<file path="config.mk">
export PLATFORM = asap7
export DESIGN_NAME = div_scheduler
export DESIGN_NICKNAME = d
export VERILOG_FILES = /design/src/rtl/div_sched_pkg.sv /design/src/rtl/rr_arbiter.sv /design/src/rtl/div_scheduler.sv
export SDC_FILE = /design/constraint.sdc
export NUM_CORES = 1
export LEC_CHECK = 0
export BUFFER_PORTS_ARGS = -buffer_cell BUFx4_ASAP7_75t_R
export CAP_MARGIN = 20
export CORE_MARGIN = 3
export CORE_UTILIZATION = 44
export CORNER = TC
export DETAILED_ROUTE_END_ITERATION = 10
export PLACE_DENSITY_LB_ADDON = 0.1
export SETUP_SLACK_MARGIN = 20.0
export SYNTH_ARGS = -nofsm -noshare
export SYNTH_HDL_FRONTEND = slang
export SYNTH_SLANG_ARGS = --single-unit
</file>
<file path="constraint.sdc">
# times in ps, capacitances in fF
create_clock -name clk -period 750 [get_ports clk]
set_input_delay 37.5 -clock clk [delete_from_list [all_inputs] [get_ports clk]]
set_output_delay 37.5 -clock clk [all_outputs]
set_load 2 [all_outputs]
</file>
<file path="src/rtl/div_sched_pkg.sv">
// ============================================================================
// div_sched_pkg : shared state encoding, constants and helpers for div_scheduler
// Rev 1.0 : initial release
// ============================================================================
`default_nettype none

package div_sched_pkg;

  localparam logic [2:0] ST_IDLE   = 3'd0;
  localparam logic [2:0] ST_LOAD_N = 3'd1;
  localparam logic [2:0] ST_LOAD_D = 3'd2;
  localparam logic [2:0] ST_WAIT   = 3'd3;
  localparam logic [2:0] ST_RESP   = 3'd4;

  typedef enum logic [2:0] {
    IDLE   = ST_IDLE,
    LOAD_N = ST_LOAD_N,
    LOAD_D = ST_LOAD_D,
    WAIT   = ST_WAIT,
    RESP   = ST_RESP
  } state_t;

  // Wide enough for any supported DW; users take the low DW bits.
  localparam logic [63:0] DIV0_QUOT = '1;

  // Bits needed to count 0..value-1 (minimum 1).
  function automatic int clog2(input int value);
    int r;
    int v;
    r = 0;
    v = value - 1;
    while (v > 0) begin
      r = r + 1;
      v = v >> 1;
    end
    return (r == 0) ? 1 : r;
  endfunction

endpackage

`default_nettype wire

</file>
<file path="src/rtl/rr_arbiter.sv">
// ============================================================================
// rr_arbiter : combinational round-robin pick, first req at or after ptr
// Rev 1.0 : initial release
// ============================================================================
`default_nettype none

module rr_arbiter #(
  parameter int NREQ = 4,
  parameter int PW   = 2
) (
  input  logic [NREQ-1:0] req,
  input  logic [PW-1:0]   ptr,
  output logic [NREQ-1:0] grant
);

  logic found;
  int   j;

  always_comb begin
    grant = '0;
    found = 1'b0;
    j     = 0;
    for (int i = 0; i < NREQ; i++) begin
      j = int'(ptr) + i;
      if (j >= NREQ) j = j - NREQ;
      if (!found && req[j]) begin
        grant[j] = 1'b1;
        found    = 1'b1;
      end
    end
  end

endmodule

`default_nettype wire

</file>
<file path="src/rtl/div_scheduler.sv">
// ============================================================================
// div_scheduler : round-robin sharing of one serial divider among NREQ users
// Rev 1.0 : initial release
// ============================================================================
`default_nettype none

module div_scheduler
  import div_sched_pkg::*;
#(
  parameter int NREQ    = 4,
  parameter int DW      = 8,
  parameter int TIMEOUT = 300
) (
  input  logic               clk,
  input  logic               clear,
  input  logic [NREQ-1:0]    req,
  input  logic [NREQ*DW-1:0] dividend,
  input  logic [NREQ*DW-1:0] divisor,
  output logic [NREQ-1:0]    gnt,
  output logic [NREQ-1:0]    done,
  output logic [DW-1:0]      quotient,
  output logic [DW-1:0]      remainder,
  output logic               div0,
  output logic               err,
  output logic               busy,
  output logic               div_start,
  output logic [DW-1:0]      div_data,
  output logic               div_clear,
  input  logic               div_done,
  input  logic [DW-1:0]      div_quot,
  input  logic [DW-1:0]      div_rem
);

  localparam int PW = clog2(NREQ);
  localparam int CW = clog2(TIMEOUT);

  state_t          state, state_nx;
  logic [PW-1:0]   ptr;
  logic [PW-1:0]   sel_idx;
  logic [NREQ-1:0] arb_gnt;
  logic [PW-1:0]   arb_idx;
  logic [DW-1:0]   n_sel, d_sel;
  logic [DW-1:0]   op_n, op_d;
  logic [CW-1:0]   cnt;
  logic            abort;

  rr_arbiter #(
    .NREQ (NREQ),
    .PW   (PW)
  ) u_arb (
    .req   (req),
    .ptr   (ptr),
    .grant (arb_gnt)
  );

  always_comb begin
    arb_idx = '0;
    n_sel   = '0;
    d_sel   = '0;
    for (int i = 0; i < NREQ; i++) begin
      if (arb_gnt[i]) begin
        arb_idx = PW'(i);
        n_sel   = dividend[i*DW +: DW];
        d_sel   = divisor[i*DW +: DW];
      end
    end
  end

  always_comb begin
    state_nx = state;
    abort    = 1'b0;
    case (state)
      IDLE:   if (|req) state_nx = (d_sel == '0) ? RESP : LOAD_N;
      LOAD_N: state_nx = LOAD_D;
      LOAD_D: state_nx = WAIT;
      WAIT: begin
        // A completion in the final counted cycle takes precedence over abort.
        if (div_done) begin
          state_nx = RESP;
        end else if (cnt == CW'(TIMEOUT - 1)) begin
          abort    = 1'b1;
          state_nx = RESP;
        end
      end
      RESP:    state_nx = IDLE;
      default: state_nx = IDLE;
    endcase
  end

  always_comb begin
    busy      = (state != IDLE);
    div_start = (state == LOAD_N);
    done      = (state == RESP) ? gnt : '0;
    div_clear = clear | abort;
    div_data  = '0;
    if (state == LOAD_N)                       div_data = op_n;
    else if (state == LOAD_D || state == WAIT) div_data = op_d;
  end

  always_ff @(posedge clk) begin
    if (clear) begin
      state     <= IDLE;
      ptr       <= '0;
      sel_idx   <= '0;
      gnt       <= '0;
      op_n      <= '0;
      op_d      <= '0;
      cnt       <= '0;
      quotient  <= '0;
      remainder <= '0;
      div0      <= 1'b0;
      err       <= 1'b0;
    end else begin
      state <= state_nx;
      case (state)
        IDLE: begin
          if (|req) begin
            gnt     <= arb_gnt;
            sel_idx <= arb_idx;
            op_n    <= n_sel;
            op_d    <= d_sel;
            div0    <= 1'b0;
            err     <= 1'b0;
            if (d_sel == '0) begin
              quotient  <= DIV0_QUOT[DW-1:0];
              remainder <= n_sel;
              div0      <= 1'b1;
            end
          end
        end
        LOAD_D: cnt <= '0;
        WAIT: begin
          cnt <= cnt + 1'b1;
          if (div_done) begin
            quotient  <= div_quot;
            remainder <= div_rem;
          end else if (abort) begin
            quotient  <= '0;
            remainder <= '0;
            err       <= 1'b1;
          end
        end
        RESP: begin
          gnt <= '0;
          ptr <= (sel_idx == PW'(NREQ - 1)) ? '0 : sel_idx + 1'b1;
        end
        default: ;
      endcase
    end
  end

endmodule

`default_nettype wire

</file>
==> metrics, run 1 <==
grt ovf=0; max_cap viols=0; Syn Nets=615; Post-CTS Resized=0; R2R depth=7; total setup buffers inserted after CTS=0; post-DP HPWL=1500 microns; Num CTS Buffers=5; fin nets=702; Std-Cell Rows=43; Crit path required time=799 ps; minimum clock period=486 ps; synth warn=1; Worst EP arrival=535 ps; share of layout cells above drive strength 1=44.1%; Worst slew margin=40.2%; RSZ-0062 raised after global routing=false; period utilization=64.8%; leak pwr=0.0687 uW; number of diodes=0; CP Capture Type=flip-flop; top_reg_cell synth=DFFHQNx1; drt drc=0; worst hold path class=input port to flip-flop; I/O Pins=124; Tot GR Track Use=6.91%; Max Freq=2060 MHz; via count=5466; die height=18.0 microns; Async SR Flop Fraction=0%; Starting Density=45.6%; worst hold path depth=2; final std cell area, no fill=74.5 sq um; routed vias/inst=7.80; synth-to-layout area growth=18.6%; DR iter-0 viols=138; final clock skew=4.39 ps; Setup TNS Final=0 ps; WL M4=249 microns; dpl cell area=73.8 sq um; worst slew pin tran=191 ps; clk sink count=54; post-synth top area share=25.0%; sequential fraction of the synthesis area=25.0%; core area=138 sq um; first-pass GRT wire length=2840 microns; H-tree levels=2; fill count=765; Routed WL per cell=2.74 microns; Syn Std Cell Area=62.9 sq um; Routed Antenna Nets=0; clock latency on the worst-skew pair=60 ps; routed wire length=1920 microns; Cell Count, Final, Fillers Out=701; #FFs+latches synth=54; M3 wire len=818 microns; clk root buf=BUFx4; Port Buffer Count=123; post-synthesis cell count=528; largest cells by area after synthesis=DFFHQNx1 25%, OA211x2 8.5%, AO21x1 6.1%, NAND2x1 5.7%, AND2x2 4.6%; Inst Count DP=694; Placer Congestion=0.554; Clock Tree Buf Depth=2; crit-path max FO=23; die area=322 sq um; DR pass1 iterations=4; final count of negative-setup-slack endpoints=0; pin count of the biggest net entering global routing=45; cell taking the most area after synthesis=DFFHQNx1; P per Cell Area=7060 nW/um^2; startpoint types=flip-flop; number of global-route vias before repair=5108; synth unique cells=37; # hold bufs at CTS=0; WS Path Type=flip-flop to flip-flop; DIE WIDTH=18.0 microns; CTS tree=done; synthesized area per cell=0.119 sq um; Final Max Slew Viols=0; wl on M2=709 microns; clk slew on worst S/H paths=31 ps; Max VDD drop=2080 uV; Final Hold Viols=0; run status=finished, final reports clean
## worst max-delay path, stage by stage (launching register included)
cell and delay, ps:
DFFHQNx1 116, INVx2 36, OA211x2 76, NAND2x1 36, AND4x1 39, AND5x1 87, AND5x1 56, OR3x1 18
## per-layer routing
layer	vias to the layer above	GRT usage [%]	part of all wire, %
M1	2086	-	-
M3	382	12.4	43
M4	92	3.80	13
M5	2	3.28	7.5
M7	-	0	0
M2	2902	14.5	37
M6	2	0	0
## final timing paths
check | start | end | slack (ps)
min reg2reg | div0$_SDFFE_PP0P_ | div0$_SDFFE_PP0P_ | 65
min | clear | cnt[5]$_SDFFE_PP0P_ | 23
max reg2reg | ptr[0]$_SDFFE_PP0P_ | quotient[2]$_SDFFE_PP0P_ | 264
max | ptr[0]$_SDFFE_PP0P_ | quotient[2]$_SDFFE_PP0P_ | 264
## area by class of cell
type	count	area, sq um	area share, %
clock inverter	1	0.0729	0.0978
sequential	54	15.7	21.1
inverter	52	2.32	3.11
timing repair buffer	125	12.7	17.1
multi-input combinational	377	40.5	54.4
clock buffer	6	0.627	0.841
tap	86	2.51	3.36
## per-stage QoR
| stage | power, uW | util (%) | hold slack [ps] | setup WS (ps) |
|---|---|---|---|---|
| 2_1_floorplan | 434 | - | 56.5 | 370 |
| 3_3_place_gp | 484 | 53.5 | 64.6 | 286 |
| 3_5_place_dp | 487 | 53.5 | 64.9 | 274 |
| 4_1_cts | 527 | 54.0 | 19.6 | 274 |
| 5_1_grt | 546 | 54.0 | 20.8 | 254 |
| 6_report | 526 | 54.0 | 23.4 | 264 |
## layout by cell type, fill, tap and decap left out, drive strengths merged, types with 19 or more instances in the layout
cell,instances
OR3,25
OA211,46
AND2,36
AO21,44
NAND2,41
NOR2,32
BUF,131
INV,53
DFFHQN,54
OA21,19
## synthesized netlist by cell type (9+ instances only)
cell / n
AND2x2: 33
OR2x2: 9
INVx1: 50
OR3x1: 25
AND4x1: 16
NOR2x1: 31
NAND2x1: 41
AND5x1: 11
AO21x1: 44
OA211x2: 46
AOI21x1: 10
DFFHQNx1: 54
OAI22x1: 12
BUFx2: 33
AND3x1: 16
OA21x2: 19
OR4x1: 10
## cells by family after synthesis
| family | synth area share (%) |
|---|---|
| flops | 25.0 |
| buf+inv | 10.5 |
| compound gates | 33.3 |
| simple gates | 30.9 |
| xor+xnor | 0.255 |
## power breakdown
group          internal [uW]  switching [uW]
clock                   15.2            27.6
sequential               131            29.2
combinational            153             171
total                    299             228
## state kept, by name, indices dropped and copies added, names as in the netlist
name,flops
remainder,8
sel_idx,2
gnt,4
op_n,8
ptr,2
err,1
op_d,8
quotient,8
div0,1
state,3
cnt,9
(Power assumes the default switching activity.)
==> run 2: changes to the inputs <==
- clock period: 750 -> 445 ps (I/O delays scaled with it)
==> run 2 against run 1 <==
- core utilization grew 1.0 points
- setup slack got worse by 230 ps
- first-iteration DRC count fell by 7.2%
- wire length down 1.6%
- worst hold slack worse by 19 ps
- maximum frequency grew 17%
- critical endpoint is now quotient[4]$_SDFFE_PP0P_
==> metrics, run 2 (synthesis gave the netlist of run 1 again) <==
run status=finished, final reports clean; share of layout cells above drive strength 1=45.0%; Routed WL per cell=2.66 microns; die area=322 sq um; total setup buffers inserted after CTS=0; Starting Density=45.6%; CTS tree=done; die height=18.0 microns; period utilization=93.4%; stages on the worst setup path=7; routed vias/inst=7.63; Num CTS Buffers=5; clk sink count=54; drt drc=0; Slowest-stage cell, CP=OR5x2; final clock skew=4.56 ps; Tot GR Track Use=6.83%; Setup TNS Final=0 ps; # hold bufs at CTS=0; Cell Count, Final, Fillers Out=710; Port Buffer Count=123; Worst Path Buf+Inv=1; Worst EP arrival=476 ps; clk root buf=BUFx4; P per Cell Area=12200 nW/um^2; RSZ-0062 raised after global routing=false; core area=138 sq um; pre-CTS setup slack=31.1 ps; Inst Count DP=702; WS Path Type=flip-flop to flip-flop; GR Util M3=12.1%; DR pass1 iterations=4; minimum clock period=416 ps; worst-path cell chain=INVx2 > OA211x2 > AND2x2 > OR4x1 > OR5x2 > OA211x2 > OR3x1; M3 wire len=791 microns; routed wire length=1890 microns; wl on M2=688 microns; R2R Path Start=ptr[0]$_SDFFE_PP0P_; CP most frequent cell=OA211x2; max reg flops=9; worst hold path class=input port to flip-flop; Placer Congestion=0.544; Final Hold Viols=0; number of diodes=0; H-tree levels=2; crit path to=quotient[4]$_SDFFE_PP0P_; reg-to-reg setup timing slack=29 ps; most frequent cells in the layout=128 x BUFx4, 54 x DFFHQNx1, 50 x INVx1, 46 x OA211x2, 44 x AO21x1; pin count of the biggest net entering global routing=46; Max VDD drop=3520 uV; Final Max Slew Viols=0; most used routing layer=M2; CP top delay family=simple AND/OR/NAND/NOR gates; Crit path required time=505 ps; crit-path max FO=18; CP Capture Type=flip-flop; Worst slew margin=53.7%; via count=5415; grt ovf=0; clock latency on the worst-skew pair=63 ps; post-DP HPWL=1460 microns; synth-to-layout area growth=20.8%; WL M4=263 microns; number of global-route vias before repair=5046; fin nets=710; Max Freq=2400 MHz; first-pass GRT wire length=2800 microns; Largest Register=cnt; R2R depth=7; DIE WIDTH=18.0 microns; clk slew on worst S/H paths=31 ps; leading cell type in the layout, fill and taps excluded=BUFx4; Worst Setup SP=ptr[0]$_SDFFE_PP0P_; I/O Pins=124; GR Layer Usage M4=4.33%; final count of negative-setup-slack endpoints=0; worst stage delay on the critical path=85 ps; Routed Antenna Nets=0; Clock Tree Buf Depth=2; startpoint types=flip-flop; Std-Cell Rows=43; Reg-to-Reg End=quotient[4]$_SDFFE_PP0P_; worst slew pin tran=148 ps; leak pwr=0.0709 uW; max_cap viols=0; DR iter-0 viols=128; final worst slack=29.2 ps; M2 Resource Use GR=13.9%
[run 2: changes by cell type in the layout (fill, tap and decap cells not counted), sizes merged]
cell / change
BUF: +9
[run 2: worst min-delay path by stage]
stage,cells past startpoint,start,endpoint
after floorplan,1,div0$_SDFFE_PP0P_,div0$_SDFFE_PP0P_
after global placement,1,div0$_SDFFE_PP0P_,div0$_SDFFE_PP0P_
after detailed placement,1,div0$_SDFFE_PP0P_,div0$_SDFFE_PP0P_
after CTS,2,clear,cnt[5]$_SDFFE_PP0P_
after global routing,2,clear,cnt[6]$_SDFFE_PP0P_
final,2,clear,cnt[6]$_SDFFE_PP0P_
[run 2: metrics by stage]
stage               power [uW]  util [%]  hold slack [ps]  instance area [sq um]
finish                     928      55.1             3.95                   76.0
global route               964      55.1             3.10                   76.0
CTS                        930      54.9             1.67                   75.8
detailed placement         829      54.0             64.2                   74.5
global placement           827      54.0             63.5                   74.5
floorplan                  731         -             56.5                   62.9
[run 2: report_power, final]
| group | internal (uW) | switching (uW) |
|---|---|---|
| combinational | 266 | 296 |
| clock | 53.7 | 51.3 |
| sequential | 220 | 41.9 |
| total | 539 | 389 |
[run 2: repair_timing]
item                                   4_1_cts  5_1_grt
resized for setup                            0        1
setup endpoints to repair                    0        4
endpoints found under the hold margin        0        0
[run 2: worst reg2reg max path, stage by stage (launching register included)]
cell and delay (ps):
DFFHQNx1 75, INVx2 24, OA211x2 66, AND2x2 42
OR4x1 45, OR5x2 85, OA211x2 47, OR3x1 30
[run 2: area by class of cell]
class                      instances  area [sq um]
fill                             774          62.0
multi-input combinational        377          40.7
sequential                        54          15.7
timing repair buffer             133          13.4
tap                               86          2.51
inverter                          52          2.32
clock buffer                       7          1.15
clock inverter                     1         0.102
[run 2: per-layer routing]
layer | vias up | share of wire, %
M1 | 2103 | -
M2 | 2860 | 36
M3 | 375 | 42
M4 | 77 | 14
M5 | 0 | 7.9
M6 | 0 | 0
M7 | - | 0
==> run 3: changes to the inputs <==
--- a/config.mk
+++ b/config.mk
@@ -9,3 +9,3 @@
 export CAP_MARGIN = 20
-export CORE_MARGIN = 3
+export CORE_MARGIN = 1.2
 export CORE_UTILIZATION = 44
@@ -13,3 +13,3 @@
 export DETAILED_ROUTE_END_ITERATION = 10
-export PLACE_DENSITY_LB_ADDON = 0.1
+export PLACE_DENSITY = 0.72
 export SETUP_SLACK_MARGIN = 20.0
--- a/constraint.sdc
+++ b/constraint.sdc
@@ -4,2 +4,2 @@
 set_output_delay 22.25 -clock clk [all_outputs]
-set_load 2 [all_outputs]
+set_load 1 [all_outputs]
==> run 3 against run 2 <==
- register-to-register slack about the same
- sequential share of layout area fell by 0.056 points
- worst hold slack better by 0.98 ps
- final cell count grew 0.70%
- first-iteration DRC count down 20%
- total power is 1.1% lower
- combinational power fell by 2%
- clock power is essentially flat
- critical endpoint is now quotient[6]$_SDFFE_PP0P_
- largest power group unchanged
==> metrics, run 3 (synthesis gave the netlist of run 1 again) <==
share of layout cells above drive strength 1=45.5%; fin nets=715; DR iter-0 viols=102; Num CTS Buffers=5; CTS tree=done; Power Internal=541 uW; Reg area=15.8 sq um; Slowest-stage cell, CP=AND5x1; worst-path cell chain=BUFx3 > AND2x2 > OA31x2 > AO211x2 > AND4x1 > AND5x1 > AND5x1 > OR3x1; WS Path Type=flip-flop to flip-flop; clock latency on the worst-skew pair=62 ps; startpoint types=flip-flop; Largest Register=cnt; Std-Cell Rows=43; period utilization=93.7%; minimum clock period=417 ps; Worst EP arrival=469 ps; DIE WIDTH=14.4 microns; worst stage delay on the critical path=86 ps; via count=5476; Max VDD drop=3380 uV; Tot GR Track Use=9.59%; grt ovf=0; die area=206 sq um; CP most frequent cell=AND5x1; worst slew pin tran=140 ps; clk slew on worst S/H paths=31 ps; most frequent cells in the layout=128 x BUFx4, 53 x DFFHQNx1, 50 x INVx1, 46 x OA211x2, 44 x AO21x1; Worst slew margin=56.1%; Placer Congestion=0.609; Routed WL per cell=2.32 microns; max reg flops=9; P per Cell Area=12100 nW/um^2; crit-path max FO=16; Net Sw Frac=41.1%; first-pass GRT wire length=2590 microns; worst hold path class=input port to flip-flop; routed vias/inst=7.66; Port Buffer Count=123; pin count of the biggest net entering global routing=46; max_cap viols=0; run status=finished, final reports clean; clk root buf=BUFx4; Comb pwr share=60.0%; final count of negative-setup-slack endpoints=0; final clock skew=4.30 ps; Routed Antenna Nets=0; H-tree levels=2; Clock Power Share=11.3%; WHS=4.93 ps; R2R Path Start=ptr[0]$_SDFFE_PP0P_; Clock Tree Buf Depth=2; post-DP HPWL=1260 microns; core area=138 sq um; fill count=728; DR pass1 iterations=4; area of the multi-input gates=40.5 sq um; Setup TNS Final=0 ps; drt drc=0; Starting Density=45.6%; Worst Setup SP=ptr[0]$_SDFFE_PP0P_; routed wire length=1660 microns; I/O Pins=124; Final Hold Viols=0; Final Max Slew Viols=0; Max Freq=2400 MHz; number of diodes=0; leak pwr=0.0717 uW; RSZ-0062 raised after global routing=false; hold path startpoint=clear; Crit path required time=497 ps; CP Capture Type=flip-flop; synth-to-layout area growth=21.3%; NetSw=377 uW; Seq pwr share=28.7%; die height=14.4 microns; # hold bufs at CTS=0; leading cell type in the layout, fill and taps excluded=BUFx4; number of global-route vias before repair=5128; clk sink count=54
[run 3: through the flow]
stage | worst slack [ps] | util (%) | std cells | area [sq um] | power, uW
3_5_place_dp | 24.2 | 54.2 | 704 | 74.7 | 816
5_1_grt | 20.6 | 55.3 | 715 | 76.2 | 950
4_1_cts | 24.1 | 55.1 | 712 | 76.0 | 915
2_1_floorplan | 65.3 | - | 528 | 62.9 | 720
6_report | 28.0 | 55.3 | 715 | 76.2 | 919
3_3_place_gp | 30.5 | 54.2 | 704 | 74.7 | 811
[run 3: layout make-up]
type	count	area share, %
clock buffers	7	1.51
multi-input cells	377	53.2
clock inverters	1	0.134
repair buffers	138	18.2
well taps	86	3.29
inverters	52	3.04
flip-flops and latches	54	20.7
[run 3: power by group through the flow]
stage	Sequential [uW]	Combinational, uW	Clock (uW)
after global placement	269	541	0
after CTS	263	547	104
final	264	551	104
after global routing	267	574	109
after floorplan	258	462	0
after detailed placement	270	546	0
[run 3: timing repair]
| item | 4_1_cts | 5_1_grt |
|---|---|---|
| setup endpoints to repair | 0 | 18 |
| setup buffers | 0 | 3 |
| resized for setup | 0 | 1 |
| hold endpoints to repair | 0 | 0 |
[run 3: layer usage]
metal | global-route usage, % | wire [microns] | up-vias
M6 | 0 | 0 | 0
M1 | - | - | 2113
M7 | 0 | 0 | -
M3 | 18.5 | 776 | 366
M5 | 3.56 | 86 | 0
M2 | 21.4 | 611 | 2918
M4 | 3.35 | 185 | 79
[run 3: critical path: cells and delay by family (launching register included)]
family	cells	cell delay [ps]
DFF	1	80
and+or+nand+nor	5	213
buffers and inverters	1	41
AOI/OAI and AO/OA	2	68
[run 3: worst paths after layout]
| check | end | depth (start not counted) | slack, ps |
|---|---|---|---|
| max | quotient[6]$_SDFFE_PP0P_ | 8 | 28 |
| min | cnt[6]$_SDFFE_PP0P_ | 2 | 5 |
| max reg2reg | quotient[6]$_SDFFE_PP0P_ | 8 | 28 |
| min reg2reg | div0$_SDFFE_PP0P_ | 1 | 64 |
